File: src/rtl/fifo_pkg.sv
// fifo_pkg - shared definitions for the dual-clock FIFO pointer controllers.
//   SYNC_MIN      : smallest legal synchroniser depth.
//   fwft_state_t  : output-register state for first-word-fall-through reads.
//   bin2gray/gray2bin : code conversion on a zero-extended GW-bit vector.
//     A zero-extended value converts correctly at any narrower width, so
//     callers cast in and truncate out to their own pointer width.
package fifo_pkg;

    localparam int SYNC_MIN = 2;
    localparam int GW       = 32;

    typedef enum logic [1:0] {IDLE, PEND, HOLD} fwft_state_t;

    function automatic logic [GW-1:0] bin2gray(input logic [GW-1:0] b);
        return b ^ (b >> 1);
    endfunction

    function automatic logic [GW-1:0] gray2bin(input logic [GW-1:0] g);
        logic [GW-1:0] b;
        b[GW-1] = g[GW-1];
        for (int i = GW - 2; i >= 0; i--) b[i] = b[i+1] ^ g[i];
        return b;
    endfunction

endpackage

File: src/rtl/rd_ptr_ctl_if.sv
// rd_ptr_ctl_if - user and RAM read-side signals of the FIFO read controller.
//   master : the controller (drives RAM strobe/address and user status/data).
//   slave  : the user logic plus RAM read port.
interface rd_ptr_ctl_if #(
    parameter int ADDR_W = 3,
    parameter int DATA_W = 8
);
    logic              rd_en;
    logic              rd_err_clr;
    logic              ram_rd_en;
    logic [ADDR_W-1:0] ram_rd_addr;
    logic [DATA_W-1:0] ram_rd_data;
    logic [DATA_W-1:0] rd_data;
    logic              rd_valid;
    logic              rd_empty;
    logic              rd_almost_empty;
    logic [ADDR_W:0]   rd_level;
    logic              rd_underflow;

    modport master (
        input  rd_en, rd_err_clr, ram_rd_data,
        output ram_rd_en, ram_rd_addr, rd_data, rd_valid, rd_empty,
               rd_almost_empty, rd_level, rd_underflow
    );

    modport slave (
        output rd_en, rd_err_clr, ram_rd_data,
        input  ram_rd_en, ram_rd_addr, rd_data, rd_valid, rd_empty,
               rd_almost_empty, rd_level, rd_underflow
    );
endinterface

File: src/rtl/ptr_sync.sv
// ptr_sync - multi-flop synchroniser for a Gray-coded FIFO pointer.
//   clk, rst_n : destination clock, async active-low reset.
//   d          : Gray pointer from the other clock domain.
//   q          : synchronised pointer (last stage).
// Depths below SYNC_MIN are raised to SYNC_MIN.
module ptr_sync
    import fifo_pkg::*;
#(
    parameter int W      = 4,
    parameter int STAGES = 2
) (
    input  logic         clk,
    input  logic         rst_n,
    input  logic [W-1:0] d,
    output logic [W-1:0] q
);
    localparam int N = (STAGES < SYNC_MIN) ? SYNC_MIN : STAGES;

    logic [N-1:0][W-1:0] sr;

    always_ff @(posedge clk or negedge rst_n) begin
        if (!rst_n) sr <= '0;
        else        sr <= {sr[N-2:0], d};
    end

    assign q = sr[N-1];
endmodule

File: src/rtl/rd_ptr_ctl.sv
// rd_ptr_ctl - read-domain pointer and flag controller for a dual-clock FIFO.
//   rd_clk, rd_rst_n : read clock, async active-low reset.
//   wr_ptr_gray      : write pointer (Gray) from the write domain.
//   rd_ptr_gray      : registered read pointer (Gray) to the write domain.
//   bus              : user read port, status flags and RAM read port.
// FWFT=0: rd_data passes RAM data through, rd_valid follows an accepted read.
// FWFT=1: a small FSM prefetches into an output register; rd_en pops it.
module rd_ptr_ctl
    import fifo_pkg::*;
#(
    parameter int ADDR_W      = 3,
    parameter int DATA_W      = 8,
    parameter int SYNC_STAGES = 2,
    parameter int AE_THRESH   = 1,
    parameter int FWFT        = 0
) (
    input  logic              rd_clk,
    input  logic              rd_rst_n,
    input  logic [ADDR_W:0]   wr_ptr_gray,
    output logic [ADDR_W:0]   rd_ptr_gray,
    rd_ptr_ctl_if.master      bus
);
    localparam int PW = ADDR_W + 1;

    logic [PW-1:0] wsync_gray, wbin;
    logic [PW-1:0] rd_bin, rd_bin_next, gray_next, level_next;
    logic [PW-1:0] level_q;
    logic          ptr_empty, ae_q, underflow_q;
    logic          req, fetch, empty_int;

    ptr_sync #(.W(PW), .STAGES(SYNC_STAGES)) u_sync (
        .clk   (rd_clk),
        .rst_n (rd_rst_n),
        .d     (wr_ptr_gray),
        .q     (wsync_gray)
    );

    assign wbin        = PW'(gray2bin(GW'(wsync_gray)));
    assign fetch       = !ptr_empty && req;
    assign rd_bin_next = rd_bin + PW'(fetch);
    assign gray_next   = PW'(bin2gray(GW'(rd_bin_next)));
    // Unsigned modulo difference; MSB set only when exactly full.
    assign level_next  = wbin - rd_bin_next;

    always_ff @(posedge rd_clk or negedge rd_rst_n) begin
        if (!rd_rst_n) begin
            rd_bin      <= '0;
            rd_ptr_gray <= '0;
            ptr_empty   <= 1'b1;
            level_q     <= '0;
            ae_q        <= 1'b1;
        end else begin
            rd_bin      <= rd_bin_next;
            rd_ptr_gray <= gray_next;
            // Full-width compare (wrap bit included) separates empty from full.
            ptr_empty   <= (gray_next == wsync_gray);
            level_q     <= level_next;
            ae_q        <= (level_next <= PW'(AE_THRESH));
        end
    end

    // Clear wins over a same-cycle set.
    always_ff @(posedge rd_clk or negedge rd_rst_n) begin
        if (!rd_rst_n)                   underflow_q <= 1'b0;
        else if (bus.rd_err_clr)         underflow_q <= 1'b0;
        else if (bus.rd_en && empty_int) underflow_q <= 1'b1;
    end

    assign bus.ram_rd_en       = fetch;
    assign bus.ram_rd_addr     = rd_bin[ADDR_W-1:0];
    assign bus.rd_level        = level_q;
    assign bus.rd_almost_empty = ae_q;
    assign bus.rd_underflow    = underflow_q;
    assign bus.rd_empty        = empty_int;

    generate
        if (FWFT != 0) begin : g_fwft
            fwft_state_t       state, state_nxt;
            logic              fwft_req;
            logic [DATA_W-1:0] dreg;

            always_ff @(posedge rd_clk or negedge rd_rst_n) begin
                if (!rd_rst_n) begin
                    state <= IDLE;
                    dreg  <= '0;
                end else begin
                    state <= state_nxt;
                    // RAM data for the fetch issued in the previous cycle.
                    if (state == PEND) dreg <= bus.ram_rd_data;
                end
            end

            always_comb begin
                state_nxt = state;
                fwft_req  = 1'b0;
                case (state)
                    IDLE: begin
                        fwft_req = 1'b1;
                        if (!ptr_empty) state_nxt = PEND;
                    end
                    PEND: state_nxt = HOLD;
                    HOLD: begin
                        if (bus.rd_en) begin
                            fwft_req  = 1'b1;
                            state_nxt = ptr_empty ? IDLE : PEND;
                        end
                    end
                    default: state_nxt = IDLE;
                endcase
            end

            assign req          = fwft_req;
            assign bus.rd_data  = dreg;
            assign bus.rd_valid = (state == HOLD);
            assign empty_int    = (state != HOLD);
        end else begin : g_std
            logic valid_q;

            always_ff @(posedge rd_clk or negedge rd_rst_n) begin
                if (!rd_rst_n) valid_q <= 1'b0;
                else           valid_q <= fetch;
            end

            assign req          = bus.rd_en;
            assign bus.rd_data  = bus.ram_rd_data;
            assign bus.rd_valid = valid_q;
            assign empty_int    = ptr_empty;
        end
    endgenerate
endmodule

File: src/flat_wrapper.sv
// flat-port wrapper written by rule: the top's interface ports become plain ports
module rd_ptr_ctl_flat import fifo_pkg::*;
#(
    parameter int ADDR_W      = 3,
    parameter int DATA_W      = 8,
    parameter int SYNC_STAGES = 2,
    parameter int AE_THRESH   = 1,
    parameter int FWFT        = 0
)
  (rd_clk, rd_rst_n, wr_ptr_gray, rd_ptr_gray, bus_rd_en, bus_rd_err_clr, bus_ram_rd_data, bus_ram_rd_en, bus_ram_rd_addr, bus_rd_data, bus_rd_valid, bus_rd_empty, bus_rd_almost_empty, bus_rd_level, bus_rd_underflow);
  rd_ptr_ctl_if #(.ADDR_W(ADDR_W), .DATA_W(DATA_W)) bus_i ();
  input  logic rd_clk;
  input  logic rd_rst_n;
  input  logic [ADDR_W:0] wr_ptr_gray;
  output logic [ADDR_W:0] rd_ptr_gray;
  input wire logic [$bits(bus_i.rd_en)-1:0] bus_rd_en;
  input wire logic [$bits(bus_i.rd_err_clr)-1:0] bus_rd_err_clr;
  input wire logic [$bits(bus_i.ram_rd_data)-1:0] bus_ram_rd_data;
  output wire logic [$bits(bus_i.ram_rd_en)-1:0] bus_ram_rd_en;
  output wire logic [$bits(bus_i.ram_rd_addr)-1:0] bus_ram_rd_addr;
  output wire logic [$bits(bus_i.rd_data)-1:0] bus_rd_data;
  output wire logic [$bits(bus_i.rd_valid)-1:0] bus_rd_valid;
  output wire logic [$bits(bus_i.rd_empty)-1:0] bus_rd_empty;
  output wire logic [$bits(bus_i.rd_almost_empty)-1:0] bus_rd_almost_empty;
  output wire logic [$bits(bus_i.rd_level)-1:0] bus_rd_level;
  output wire logic [$bits(bus_i.rd_underflow)-1:0] bus_rd_underflow;
  assign bus_i.rd_en = bus_rd_en;
  assign bus_i.rd_err_clr = bus_rd_err_clr;
  assign bus_i.ram_rd_data = bus_ram_rd_data;
  assign bus_ram_rd_en = bus_i.ram_rd_en;
  assign bus_ram_rd_addr = bus_i.ram_rd_addr;
  assign bus_rd_data = bus_i.rd_data;
  assign bus_rd_valid = bus_i.rd_valid;
  assign bus_rd_empty = bus_i.rd_empty;
  assign bus_rd_almost_empty = bus_i.rd_almost_empty;
  assign bus_rd_level = bus_i.rd_level;
  assign bus_rd_underflow = bus_i.rd_underflow;
  rd_ptr_ctl #(.ADDR_W(ADDR_W), .DATA_W(DATA_W), .SYNC_STAGES(SYNC_STAGES), .AE_THRESH(AE_THRESH), .FWFT(FWFT)) u_core (.rd_clk(rd_clk), .rd_rst_n(rd_rst_n), .wr_ptr_gray(wr_ptr_gray), .rd_ptr_gray(rd_ptr_gray), .bus(bus_i));
endmodule
File: config.mk
export PLATFORM = ihp-sg13g2
export DESIGN_NAME = rd_ptr_ctl_flat
export DESIGN_NICKNAME = d
export VERILOG_FILES = /design/src/rtl/fifo_pkg.sv /design/src/rtl/rd_ptr_ctl_if.sv /design/src/rtl/ptr_sync.sv /design/src/rtl/rd_ptr_ctl.sv /design/src/flat_wrapper.sv
export SDC_FILE = /design/constraint.sdc
export NUM_CORES = 1
export LEC_CHECK = 0
export BUFFER_PORTS_ARGS = -buffer_cell sg13g2_buf_2
export CORE_MARGIN = 30
export CORE_UTILIZATION = 50
export DETAILED_ROUTE_END_ITERATION = 7
export GPL_TIMING_DRIVEN = 0
export MAX_ROUTING_LAYER = Metal4
export PLACE_DENSITY = 0.78
export SLEW_MARGIN = 20
export SYNTH_ARGS = -nofsm -noshare
export SYNTH_HDL_FRONTEND = slang
export SYNTH_HIERARCHICAL = 1
export SYNTH_SLANG_ARGS = --single-unit
File: constraint.sdc
create_clock -name rd_clk -period 3.4 [get_ports rd_clk]
set_input_delay 0.17 -clock rd_clk [delete_from_list [all_inputs] [get_ports rd_clk]]
set_output_delay 0.17 -clock rd_clk [all_outputs]
set_load 0.01 [all_outputs]
### Yosys cells after proc, flatten, opt, wreduce, memory -nomap -nowiden

Index checks and enable logic that the tools add are counted.

* bits in registers: 24
* input port bits: 16
* logic and storage cells: 23

* equal/unequal tests: 1
* magnitude comparators: 1
* multiplexer cells: 2
* bitwise gates (word level): 4
* $add $sub $neg: 2
* reductions and logical operators: 4

Operator list (count)
* adder 4 x 1 -> 4 bit: 1
* equality test 4 bit: 1
* less-or-equal comparator 4 x 1 -> 1 bit (second input constant): 1
* subtractor 4 bit: 1
* XOR 4 x 3 -> 4 bit: 1
* XOR 1 bit: 3
* logical AND 1 bit: 2
* 2-to-1 mux 1 bit: 2
* nonzero test 2 bit: 1
* logical NOT 1 bit: 1

### Logic depth before layout (Yosys ltp)

Gate-level depths: netlist of run 1.

* word-level depth: 5
* gate-level depth with buffers: 7
* gate-level depth less buffers: 7

### Modules after synthesis

The synthesis of run 1 kept the hierarchy.

Modules (own cells, without submodules)
* rd_ptr_ctl: sequential area each 734.8 um^2, instances 1, cells each 124, area an instance 1895.9 um^2
* ptr_sync: sequential area each 391.9 um^2, instances 1, cells each 12, area an instance 420.9 um^2

### Worst setup path before layout of run 1

No wires, ideal clock.

* path kind: register -> register
* start point: reg u_core.ptr_empty, in the netlist u_core/bus.rd_empty
* end point: reg u_core.level_q[2], in the netlist u_core/bus.rd_level[2]
* period minus slack after synthesis: 1203 ps
* slack: 2197 ps
* required time: 3271 ps
* cell stages (with the launch flop): 8
* arrival: 1074 ps
* cells stage by stage: dfrbpq_1 -> nand2_2 -> inv_4 -> xnor2_1 -> or3_2 -> o21ai_1 -> a221oi_1 -> xnor2_1

* word-level cells in the longest chain between the ends: 4

Ends and longest elaborated chain
* from (decl): RTL line rd_ptr_ctl.sv:28 `logic ptr_empty, ae_q, underflow_q;`
* from (signal assigned): RTL line rd_ptr_ctl.sv:56 `ptr_empty <= (gray_next == wsync_gray);`
* logical NOT 1 bit: RTL line rd_ptr_ctl.sv:39 `assign fetch = !ptr_empty && req;`
* logical AND 1 bit: RTL line rd_ptr_ctl.sv:39
* via bus_ram_rd_en: RTL line flat_wrapper.sv:19 `output wire logic [$bits(bus_i.ram_rd_en)-1:0] bus_ram_rd_en;`
* adder 4 x 1 -> 4 bit: RTL line rd_ptr_ctl.sv:40 `assign rd_bin_next = rd_bin + PW'(fetch);`
* subtractor 4 bit: RTL line rd_ptr_ctl.sv:43 `assign level_next = wbin - rd_bin_next;`
* via u_core.level_next[2]: RTL line rd_ptr_ctl.sv:26 `logic [PW-1:0] rd_bin, rd_bin_next, gray_next, level_next;`
* to (signal assigned): RTL line rd_ptr_ctl.sv:57 `level_q <= level_next;`
* to (decl): RTL line rd_ptr_ctl.sv:27 `logic [PW-1:0] level_q;`

The timed path passes the listed nets, and every way through them passes these cells.
A chain may end at the register's enable or synchronous reset.

### Worst setup path after layout of run 1

* start point: reg u_core.ptr_empty, in the netlist u_core/bus.rd_empty
* end point: reg u_core.level_q[2], in the netlist u_core/bus.rd_level[2]

* word-level cells in the longest chain between the ends: 4

Ends and longest elaborated chain (RTL line)
* logical NOT 1 bit: rd_ptr_ctl.sv:39
* logical AND 1 bit: rd_ptr_ctl.sv:39
* adder 4 x 1 -> 4 bit: rd_ptr_ctl.sv:40
* subtractor 4 bit: rd_ptr_ctl.sv:43
* via u_core.level_next[2]: rd_ptr_ctl.sv:26

The timed path passes the listed nets, and every way through them passes these cells.

==> summary by stage, run 1 <==
Route
Detailed routing placed a total of 206 microns of wire on Metal4. The routed wire length is 4700 microns. The mean number of vias per cell is 6.10.

In this run the remaining antenna-violating nets after routing total 0. The total DRC errors in the routed layout is 0. Wire segments on Metal3 add up to 2310 microns in the final route. The routed wire length per instance is 25.8 microns. The violation count after the first detailed-route iteration is 125. For this block, the via count after detailed routing is 1110. The count of TritonRoute iterations in the first routing pass is 4.

The wire length the detailed router placed on Metal2 is 2190 microns.

Logic synthesis
The post-synthesis cell count is 136. After synthesis, the largest area contributor takes up 48.6% of total cell area. After synthesis the cells add up to 0.00232 sq mm. Ranked by instance count, the synthesized netlist is headed by sg13g2_dfrbpq_1 (23), sg13g2_buf_1 (15), sg13g2_xnor2_1 (14).

The dominant synthesized flop cell is sg13g2_dfrbpq_1. The largest area contributor in the synthesized netlist is sg13g2_dfrbpq_1. For this run, the register share of the synthesized area comes to 48.6%. The number of nets in the synthesized netlist is 152. The number of distinct library cells after synthesis is 26. The mean area per synthesized cell is 17.0 sq um. Ranked by total cell area, the synthesized netlist is headed by sg13g2_dfrbpq_1 (49%), sg13g2_xnor2_1 (8.8%), sg13g2_buf_1 (4.7%).

The Yosys step of the flow raised 5 warnings. The count of state elements after synthesis is 23. The cell with the most instances after synthesis is sg13g2_dfrbpq_1.

Setup path
The category of the critical setup timing path is flop to flop. The sum of buffers and inverters on the critical path is 2. Traced cell by cell, the critical path runs through nand2_2, inv_4, buf_1, xnor2_1, or3_2, o21ai_1, a221oi_1, xnor2_1. The worst setup path is launched from a flop. The peak per-stage delay on the critical path is 340 ps. Along the worst path, the maximum fanout reaches 8.

Among the stages of the critical path, the cell type that occurs most often is sg13g2_xnor2_1. STA classifies the critical path endpoint as a flop. The startpoint identified for the worst register-to-register timing path is u_core/bus.rd_empty. Data on the critical path arrives at its endpoint at 1660 ps.

The worst path required time is 3470 ps. The kind of cell with the highest combined delay along the critical path is XOR/XNOR gates. Among all stages on the critical path, the largest delay is contributed by sg13g2_xnor2_1. The launching instance or port of the critical path is u_core/bus.rd_empty.

Clock network
The number of gates resized after cts is 0. The clock insertion delay at the later pin of the skew report is 200 ps. For this design, the CTS-stage hold fixing added 0 buffers. The clock sink count is 23. The post-CTS setup buffer count is 0. In this run the clock root is driven by a sg13g2_buf_2.

The number of buffers between clock root and the deepest sink is 2. The number of CTS-inserted buffers is 5. After clock tree synthesis, the clock-pin slew on the worst setup and hold paths is 70 ps. The TritonCTS clock tree is done. The H-tree depth is 2.

Global route
The number of global-route vias before repair is 1026. The initial antenna violation count is 0. The all-layer global routing usage is 5.65%. Summed over all layers, the global routing overflow is 0. The first global-routing pass estimated 7160 microns of wire.

Entering global routing, the biggest net connects 9 pins.

Power
The sequential share of power is 49.5%. The power spent charging and discharging nets is 320 uW. The standby leakage power is 0.116 uW. The internal power of the cells totals 718 uW. The areal power density over the cells is 383 mW/mm^2. Per report_power, the clock group accounts for 8.2% of the total. Of the total power, the share spent switching nets is 30.8%. The highest ir drop seen on vdd is 0.00497 V. Combinational logic is responsible for 42.3% of the overall power.

STA
The part of the cycle the worst path needs is 46.6%. The headroom to the max-slew limit is 86.1%. Setup repair after global routing left no endpoint under its margin. For the final database, setup skew stands at 9.41 ps. The hold violation count in the final report was 0.

The max-slew violation count is 0. Setup total negative slack on the finished layout was measured at 0 ps. The worst path needs 1580 ps of the cycle, external delays included. The transition time at the pin with the least slew margin is 348 ps.

The achievable clock frequency is 631 MHz. The count of final setup violators is 0. The max-fanout violation count came to 0.

Placed design
The HPWL after detailed placement is 3780 microns. The final RePlAce weighted congestion is 0.740. Port buffering added 31 buffers.

Die
The total number of placement rows is 17. The effective utilization at floorplan is 53.3%. During I/O placement, the number of pins put on the boundary was 40. The die is 128 microns wide.

The total die area is 0.0164 sq mm. The count of inserted tapcells is 0. The floorplan step defined a core boundary enclosing 0.00435 sq mm.

From bottom edge to top edge, the die measures 128 microns.

Final layout
The filler cell count is 236. The antenna diode count is 0. The post-route netlist has 22.5% of its cells at a drive strength greater than 1. The utilization after layout is 62.4%. The area growth from synthesis to layout is 17.1%. After the last flow step, the layout net total stands at 199.

Min path
The worst hold path belongs to the class primary input to flop. In this run the most critical hold path is launched from wr_ptr_gray[0].

Outcome
The flow ran to the end, and the final reports show no timing, DRC or antenna violations.

Flow run
The max-capacitance violation count is 0.
-- sequential cells by signal, indices dropped and copies added (netlist names) --
name / count
u_core/bus.rd_valid: 1
u_core/bus.rd_underflow: 1
u_core/bus.rd_almost_empty: 1
u_core/u_sync/sr: 4
u_core/rd_ptr_gray: 3
u_core/bus.rd_empty: 1
u_core/u_sync/q: 4
u_core/bus.rd_level: 4
u_core/rd_bin: 4
-- power by group through the flow --
stage / Sequential, uW / Combinational, uW / Clock, uW
finish: 514 / 439 / 85.1
global placement: 518 / 416 / 0
detailed placement: 521 / 440 / 0
CTS: 515 / 443 / 88.4
global route: 519 / 485 / 96.9
floorplan: 531 / 285 / 0
-- cell type report --
cell class / instances / area (sq um) / area share, %
buffer: 17 / 156 / 5.75
clock inverter: 1 / 5.44 / 0.201
timing repair buffer: 40 / 347 / 12.8
sequential: 23 / 1130 / 41.5
clock buffer: 5 / 45.4 / 1.67
inverter: 9 / 54.4 / 2.01
multi-input combinational: 87 / 980 / 36.1
-- placed cells by master (no fill, tap or decap), drive strengths merged, types with 6 or more instances in the layout --
cell,n
a21oi,8
buf,62
dfrbpq,23
inv,10
nor2,9
nor3,8
o21ai,6
xnor2,14
xor2,7
-- worst paths after layout --
path,to,slack (ps),cells past startpoint
setup reg to reg,u_core/bus.rd_level[2],1820,8
hold / removal,u_core/u_sync/sr[0],50,1
setup / recovery,u_core/bus.rd_level[2],1820,8
hold reg to reg,u_core/u_sync/q[0],210,0
min in group asynchronous,u_core/u_sync/sr[2],270,2
max in group asynchronous,u_core/bus.rd_level[0],2830,3
-- cell families (layout without fill, tap and decap cells) --
family                 Yosys count  after routing  synth area share (%)
AND/OR/NAND/NOR                 37             37                  14.8
AO/OA/AOI/OAI                   27             27                  12.8
buffers and inverters           26             72                  9.08
flip-flops                      23             23                  48.6
XOR/XNOR                        21             21                  13.2
multiplexers                     2              2                  1.57
-- through the flow --
stage	setup slack (ps)	total power (uW)	area, sq um	hold WS, ps	std cells
finish	1820	1040	2710	45.7	182
global route	1650	1100	2710	13.8	182
CTS	1820	1050	2710	36.6	182
detailed placement	1850	961	2660	188	176
global placement	2040	934	2600	185	167
floorplan	2200	816	2320	184	136
-- layer usage --
layer / share of wire (%) / vias up / global-route usage (%)
Metal4: 4.4 / 0 / 0
Metal1: - / 561 / -
Metal2: 47 / 506 / 9.92
Metal3: 49 / 43 / 6.72
Metal5: 0 / - / -
-- worst register-to-register path: cells and delay by family (launching register included) --
kind	cells	stage delay [ps]
compound gates	2	210
xor+xnor	2	460
simple gates	2	330
buf+inv	2	210
flops	1	260
No activity file was read; power rests on OpenSTA's default activity.
==> run 2, diff against run 1 <==
--- a/config.mk
+++ b/config.mk
@@ -5,13 +5,14 @@
 export SDC_FILE = /design/constraint.sdc
 export NUM_CORES = 1
 export LEC_CHECK = 0
+export ABC_AREA = 1
 export BUFFER_PORTS_ARGS = -buffer_cell sg13g2_buf_2
 export CORE_MARGIN = 30
-export CORE_UTILIZATION = 50
+export CORE_UTILIZATION = 44
 export DETAILED_ROUTE_END_ITERATION = 7
 export GPL_TIMING_DRIVEN = 0
 export MAX_ROUTING_LAYER = Metal4
-export PLACE_DENSITY = 0.78
+export PLACE_DENSITY = 0.76
 export SLEW_MARGIN = 20
 export SYNTH_ARGS = -nofsm -noshare
 export SYNTH_HDL_FRONTEND = slang
==> constraint.sdc (replaced) <==
create_clock -name rd_clk -period 1.3 [get_ports rd_clk]
set_input_delay 0.065 -clock rd_clk [delete_from_list [all_inputs] [get_ports rd_clk]]
set_output_delay 0.065 -clock rd_clk [all_outputs]
set_load 0.01 [all_outputs]
==> run 2 against run 1 <==
Compared with the run above:
- maximum frequency increased by 31%
- largest cell class unchanged
- combinational power rose by 89%
- register-to-register slack lost 1700 ps
- final area fell by 14%
==> summary by stage, run 2 <==
Route
The number of vias after detailed routing was 733 (-34%). The mean number of vias per cell is 4.73 (-22%). The wire length the detailed router placed on Metal2 is 2050 microns (-6.4%).

The routed wire length per instance is 22.7 microns (-12%). The violation count after the first detailed-route iteration is 20 (-84%). The antenna violation net count after detailed routing is 0 (unchanged).

The Metal3 wirelength from detailed routing is 1450 microns (-37%). The total DRC errors in the routed layout is 0 (unchanged). The length of routed Metal4 wiring is 25 microns (-88%). The routed wire length is 3520 microns (-25%). The count of TritonRoute iterations in the first routing pass is 4 (unchanged).

Logic synthesis
The number of warnings reported in the yosys synthesis log is 5 (unchanged). The count of state elements after synthesis is 23 (unchanged). The share of cell area taken by muxes after synthesis came to 0% (-1.6 points). The compound-gate portion of the synthesized area was 1.99% (-11 points). The dominant synthesized flop cell is sg13g2_dfrbpq_1. The simple-gate area share of the yosys netlist came to 16.5% (+1.6 points). Summed over all instances, the cell type with the most area after synthesis is sg13g2_dfrbpq_1. sg13g2_dfrbpq_1 is the most common cell in the netlist. The fraction of synthesized cell area in xor and xnor cells is 10.4% (-2.8 points). The number of nets in the synthesized netlist was 117 (-23%). After synthesis, the largest family of logic cells by area is simple AND/OR/NAND/NOR gates. The top cell type's share of synthesized area was 61.9% (+13 points). The mapped cell area is 0.00182 sq mm (-21%).

The post-synthesis cell count was 101 (-26%). The commonest cells after synthesis are sg13g2_dfrbpq_1 (23), sg13g2_nand2_1 (16), sg13g2_inv_1 (13). The number of distinct library cells after synthesis is 14 (-46%). The sequential share of the synthesized area was 61.9% (+13 points). The mean area per synthesized cell is 18.0 sq um (+5.8%). By area the synthesized netlist is led by sg13g2_dfrbpq_1 (62%), sg13g2_xnor2_1 (8.0%), sg13g2_nand2_1 (6.4%).

STA
The clock period minus worst slack is 1210 ps (-373 ps). The achievable clock frequency was 826 MHz (+31%). The count of final setup violators is 0 (unchanged). The largest clock skew in the final design is 6.54 ps (-2.87 ps). The transition time at the pin with the least slew margin came to 227 ps (-120 ps). Setup repair after global routing could not meet its margin everywhere. The sum of negative setup slack is 0 ps (unchanged).

The max-fanout violation count came to 0 (unchanged). The headroom to the max-slew limit is 90.9% (+4.8 points). The setup slack of the critical path after layout is 89.4 ps (-1730 ps). The part of the cycle the worst path needs is 93.1% (+47 points).

The hold violation count in the final report is 0 (unchanged). The max-slew violation count came to 0 (unchanged).

Final layout
The ratio of cells with drive above 1 in the final layout is 29.7% (+7.1 points). The antenna diode count is 0 (unchanged). Compared with the post-synthesis result, the final layout area differs by 28.1%.

The library cell used most frequently in the layout, excluding fill and tap cells, is sg13g2_buf_2. The final design instance area without fill came to 0.00233 sq mm (-14%). The final net count was 172 (-14%). The library cells used most frequently in the layout, excluding fill and tap cells, are sg13g2_buf_2 (36), sg13g2_buf_1 (24), sg13g2_dfrbpq_1 (23), sg13g2_inv_1 (14), sg13g2_nand2_1 (13). The filler cell count is 208 (-12%).

Global route
The wire length of the first global-routing pass is 5010 microns (-30%). The number of global-route vias before repair was 704 (-31%). The total congestion overflow is 0 (unchanged). The pin count of the biggest net entering global routing is 9 (unchanged).

The initial antenna violation count is 0 (unchanged). The all-layer global routing usage is 4.31% (-1.3 points).

Placed design
The post-placement cell area is 0.00213 sq mm (-20%). The final RePlAce weighted congestion is 0.660 (-11%). The HPWL after detailed placement is 2890 microns (-24%).

The pre-CTS worst setup slack is 44.6 ps (-1810 ps). The quantity of I/O buffers inserted on ports is 31 (unchanged).

Power
The highest ir drop seen on vdd is 0.00744 V (+50%). The combinational fraction of design power was 35.7% (-6.6 points). The power spent charging and discharging nets is 621 uW (+94%). The proportion of power drawn by the clock network was 9.3% (+1.1 points). The standby leakage power is 0.110 uW (-5.4%). The design internal power is 1710 uW (+140%). The net switching share of the total power was 26.7% (-4.1 points).

The areal power density over the cells was 998 mW/mm^2 (+160%). The sequential share of power is 55.0% (+5.5 points).

Clock network
The clock sink count is 23 (unchanged). The number of buffers between clock root and the deepest sink is 2 (unchanged). The clock insertion delay at the later pin of the skew report is 190 ps (about the same). The tree is rooted in a sg13g2_buf_2. The H-tree depth was 2 (unchanged). The clock transition time at the flip-flop clock pins of the worst setup and hold paths is 60 ps (about the same). The number of CTS-inserted buffers was 5 (unchanged). TritonCTS built the clock tree.

Min path
The worst hold endpoint is u_core/bus.rd_valid. The worst hold path begins at bus_rd_en. The path class of the tightest hold or removal check is primary input to flop. The instance count along the most critical hold path is 3 (+2).

Setup path
By startpoint and endpoint, the worst setup path is classified as flop to flop. The worst reg2reg path startpoint is u_core/bus.rd_empty. The endpoint kind of the worst setup timing path is a flop. The worst path required time was 1380 ps (-2090 ps). The destination of the worst register-to-register timing path is u_core/bus.rd_almost_empty.

STA classifies the critical path startpoint as a flop. The data arrival time of the critical path is 1290 ps (-370 ps). The path depth of the worst reg2reg path came to 11 (+3). The setup slack on the worst flop-to-flop path is 90 ps (-1730 ps). The biggest fanout along the worst timing path is 4 (-4).

Die
The width of the die came to 124 microns (-2.9%). The effective utilization at floorplan is 47.1% (-6.1 points). The floorplan core area is 0.00386 sq mm (-11%).

The vertical die dimension is 124 microns (-2.9%). The number of top-level pins is 40 (unchanged). The total die area was 0.0155 sq mm (-5.8%).

The count of inserted tapcells came to 0 (unchanged). The total number of placement rows is 16 (-1).

Flow run
The max-capacitance violation count was 0 (unchanged).

Outcome
The flow ran to the end, and the final reports show no timing, DRC or antenna violations.
-- run 2: cell count changes in the layout (fill, tap and decap cells not counted), sizes merged, moves of 6 or more --
cell   change
nand2     +17
nor2       -6
nor3       -8
o21ai      -6
-- run 2: cell type report --
cell class,count,area (sq um),area share [%]
repair buffers,50,464,19.9
multi-input cells,52,535,23.0
clock inverters,1,5.44,0.233
flip-flops and latches,23,1130,48.3
plain buffers,10,72.6,3.11
clock buffers,5,45.4,1.95
inverters,14,81.6,3.50
-- run 2: worst max path at each step --
stage,startpoint,endpoint,slack [ps],cells after the start
after floorplan,u_core/u_sync/q[3],u_core/bus.rd_almost_empty,170,14
after global placement,u_core/u_sync/q[3],u_core/bus.rd_almost_empty,90,14
after detailed placement,u_core/u_sync/q[2],u_core/bus.rd_almost_empty,40,14
after CTS,u_core/u_sync/q[2],u_core/bus.rd_almost_empty,10,14
after global routing,u_core/bus.rd_empty,u_core/bus.rd_almost_empty,-40,10
final,u_core/bus.rd_empty,u_core/bus.rd_almost_empty,90,11
-- run 2: worst max-delay path: stages (launching register included) --
cell and delay (ps):
sg13g2_dfrbpq_1 200, sg13g2_nand2_2 70, sg13g2_buf_1 90, sg13g2_xnor2_1 160, sg13g2_nand3_1 170, sg13g2_nand2_1 80
sg13g2_nand2_2 60, sg13g2_nand2_1 50, sg13g2_nand2_1 50, sg13g2_nand2_1 50, sg13g2_nand2_2 50, sg13g2_a21oi_1 60
-- run 2: power by group through the flow --
stage | logic [uW] | clock network (uW) | registers (uW)
finish | 831 | 216 | 1280
global route | 934 | 248 | 1290
CTS | 784 | 225 | 1280
detailed placement | 770 | 0 | 1300
global placement | 752 | 0 | 1290
floorplan | 466 | 0 | 1330
-- run 2: metrics by stage --
step,util [%],hold slack [ps],cells,total power [uW]
4_1_cts,58.6,45.2,147,2290
6_report,60.4,41.5,155,2330
3_5_place_dp,55.2,156,136,2070
3_3_place_gp,54.4,157,132,2040
5_1_grt,60.4,14.8,155,2470
2_1_floorplan,-,97.2,101,1800
-- run 2: routing by layer --
metal | share of wire [%] | global-route usage, %
Metal5 | 0 | -
Metal4 | 0.71 | 0
Metal3 | 41 | 5.11
Metal2 | 58 | 7.58
-- run 2: repair_timing --
action | 4_1_cts | 5_1_grt
setup buffers | 0 | 10
endpoints found under the hold margin | 5 | 0
hold buffers | 5 | 0
endpoints found under the setup margin | 0 | 3
resized for setup | 0 | 3
-- run 2: kinds of logic after synthesis --
kind of cell | Yosys count
AO/OA/AOI/OAI | 4
XOR/XNOR | 13
buffers and inverters | 26
flip-flops | 23
AND/OR/NAND/NOR | 35
==> run 3, diff against run 2 <==
--- a/config.mk
+++ b/config.mk
@@ -13,6 +13,7 @@
 export GPL_TIMING_DRIVEN = 0
 export MAX_ROUTING_LAYER = Metal4
 export PLACE_DENSITY = 0.76
+export RECOVER_POWER = 50
 export SLEW_MARGIN = 20
 export SYNTH_ARGS = -nofsm -noshare
 export SYNTH_HDL_FRONTEND = slang
==> run 3 against run 2 <==
Compared with the run above:
- core utilization is 0.38 points lower
- sequential power about the same
- clock power is essentially flat
- routed wire length shrank 0.54%
- hold slack stayed put
- via count shrank 0.55%
- sequential share of layout area grew 0.30 points
- flip-flop and latch count stayed put
- worst setup slack unchanged
- count of clock-buffer cells in the layout is the same
- die area is the same
==> summary by stage, run 3 (synthesis results as in run 2) <==
Route
The mean number of vias per cell is 4.70 (-0.55%). The routed wire length was 3500 microns (-0.54%). The wire length the detailed router placed on Metal2 was 2030 microns (-0.73%). The antenna violation net count after detailed routing is 0 (unchanged). The total DRC errors in the routed layout is 0 (unchanged).

The length of routed Metal4 wiring is 25 microns (unchanged). The violation count after the first detailed-route iteration was 20 (unchanged). The number of vias after detailed routing is 729 (-0.55%).

The Metal3 wirelength from detailed routing is 1440 microns (-0.28%). The count of TritonRoute iterations in the first routing pass is 4 (unchanged). The routed wire length per instance was 22.6 microns (-0.54%).

Power
The areal power density over the cells is 1000 mW/mm^2 (+0.51%). The highest ir drop seen on vdd was 0.00744 V (about the same). The standby leakage power is 0.110 uW (+0.56%).

STA
The max-slew violation count was 0 (unchanged). The achievable clock frequency was 826 MHz (unchanged). The clock period minus worst slack was 1210 ps (unchanged). The largest clock skew in the final design was 6.54 ps (unchanged). The part of the cycle the worst path needs is 93.1% (unchanged).

The headroom to the max-slew limit is 90.9% (unchanged). The hold violation count in the final report is 0 (unchanged). The count of final setup violators is 0 (unchanged). Setup repair after global routing could not meet its margin everywhere. The max-fanout violation count is 0 (unchanged).

The transition time at the pin with the least slew margin was 227 ps (unchanged).

Clock network
The number of buffers between clock root and the deepest sink is 2 (unchanged). The number of CTS-inserted buffers is 5 (unchanged). The clock insertion delay at the later pin of the skew report is 190 ps (about the same).

The root buffer cell chosen for the clock tree is sg13g2_buf_2. The TritonCTS clock tree is done. The H-tree depth is 2 (unchanged). The clock transition time at the flip-flop clock pins of the worst setup and hold paths came to 60 ps (about the same). The clock sink count was 23 (unchanged).

Global route
The number of global-route vias before repair is 704 (unchanged). The initial antenna violation count is 0 (unchanged). The pin count of the biggest net entering global routing is 9 (unchanged). The all-layer global routing usage is 4.31% (unchanged). The wire length of the first global-routing pass is 5010 microns (unchanged). The total congestion overflow is 0 (unchanged).

Final layout
The area growth from synthesis to layout is 27.3%. The filler cell count is 209 (+0.48%). The ratio of cells with drive above 1 in the final layout is 24.5% (-5.2 points). The final net count came to 172 (unchanged).

The sequential cell area in the final layout came to 0.00113 sq mm (unchanged). The library cells used most frequently in the layout, excluding fill and tap cells, are sg13g2_buf_1 (32), sg13g2_buf_2 (28), sg13g2_dfrbpq_1 (23), sg13g2_inv_1 (14), sg13g2_nand2_1 (13). The antenna diode count was 0 (unchanged). The final design instance area without fill came to 0.00232 sq mm (-0.62%). The multi-input logic area is 535 sq um (unchanged).

The number of cells in the finished layout apart from fillers is 155 (unchanged). The leading cell type in the layout, fill and taps excluded is sg13g2_buf_1.

Die
The total die area is 0.0155 sq mm (unchanged). The effective utilization at floorplan is 47.1% (unchanged). The vertical die dimension came to 124 microns (unchanged). The width of the die was 124 microns (unchanged). The number of top-level pins came to 40 (unchanged).

The total number of placement rows is 16 (unchanged). The count of inserted tapcells is 0 (unchanged). The floorplan core area is 0.00386 sq mm (unchanged).

Setup path
The worst setup path is captured at a flop. The critical path in this run is classified as flop to flop. The worst path required time was 1380 ps (about the same). The biggest fanout along the worst timing path is 4 (unchanged). The data arrival time of the critical path is 1290 ps (about the same). STA classifies the critical path startpoint as a flop.

Flow run
The max-capacitance violation count is 0 (unchanged).

Min path
The type of the tightest min-delay check is primary input to flop.

Placed design
The post-placement cell area is 0.00213 sq mm (unchanged). The final RePlAce weighted congestion is 0.660 (unchanged). The HPWL after detailed placement is 2890 microns (unchanged). The cell count after placement is 136 (unchanged). The quantity of I/O buffers inserted on ports is 31 (unchanged).

Outcome
The flow ran to the end, and the final reports show no timing, DRC or antenna violations.
==> run 3: changes by cell type in the layout (fill, tap and decap cells not counted) <==
cell,before,now
sg13g2_buf_1,24,32
sg13g2_buf_2,36,28
==> run 3: metal layers <==
layer	GRT usage [%]	share of wire, %	vias up
Metal5	-	0	-
Metal1	-	-	423
Metal4	0	0.71	0
Metal3	5.11	41	7
Metal2	7.58	58	299
==> run 3: what timing repair did <==
action,4_1_cts,5_1_grt
resized for setup,0,3
endpoints found under the setup margin,0,3
hold buffers,5,0
setup buffers,0,10
hold endpoints to repair,5,0
==> run 3: area by class of cell <==
class,instances,share of cell area (%)
multi-input combinational,52,23.1
clock buffer,5,1.96
inverter,14,3.52
timing repair buffer,50,19.4
buffer,10,3.13
clock inverter,1,0.235
sequential,23,48.6
==> run 3: critical path, stage by stage (launching register included) <==
cell	delay, ps
sg13g2_dfrbpq_1	200
sg13g2_nand2_2	70
sg13g2_buf_1	90
sg13g2_xnor2_1	160
sg13g2_nand3_1	170
sg13g2_nand2_1	80
sg13g2_nand2_2	60
sg13g2_nand2_1	50
sg13g2_nand2_1	50
sg13g2_nand2_1	50
sg13g2_nand2_2	50
sg13g2_a21oi_1	60
==> run 3: metrics by stage <==
step | hold WS [ps] | worst slack, ps | total power [uW] | util [%] | TNS, ps
final | 41.5 | 89.4 | 2320 | 60.0 | 0
after floorplan | 97.2 | 173 | 1800 | - | 0
after global placement | 157 | 93.2 | 2040 | 54.4 | 0
after global routing | 14.8 | -38.8 | 2470 | 60.0 | -92.1
after CTS | 45.2 | 11.1 | 2290 | 58.6 | 0
after detailed placement | 156 | 44.6 | 2070 | 55.2 | 0
==> run 3: final timing paths <==
path,start,end,slack [ps],depth (start not counted)
worst min-delay path,bus_rd_en,u_core/bus.rd_valid,40,3
max in group asynchronous,rd_rst_n,u_core/bus.rd_level[0],810,3
min in group asynchronous,rd_rst_n,u_core/u_sync/sr[1],190,2
worst max-delay path,u_core/bus.rd_empty,u_core/bus.rd_almost_empty,90,11
worst min register to register,u_core/u_sync/sr[0],u_core/u_sync/q[0],200,0
worst max register to register,u_core/bus.rd_empty,u_core/bus.rd_almost_empty,90,11
==> run 3: power breakdown <==
group,switching (uW),internal (uW),total (uW)
clock,137,79.1,216
sequential,51.7,1230,1280
combinational,433,396,829
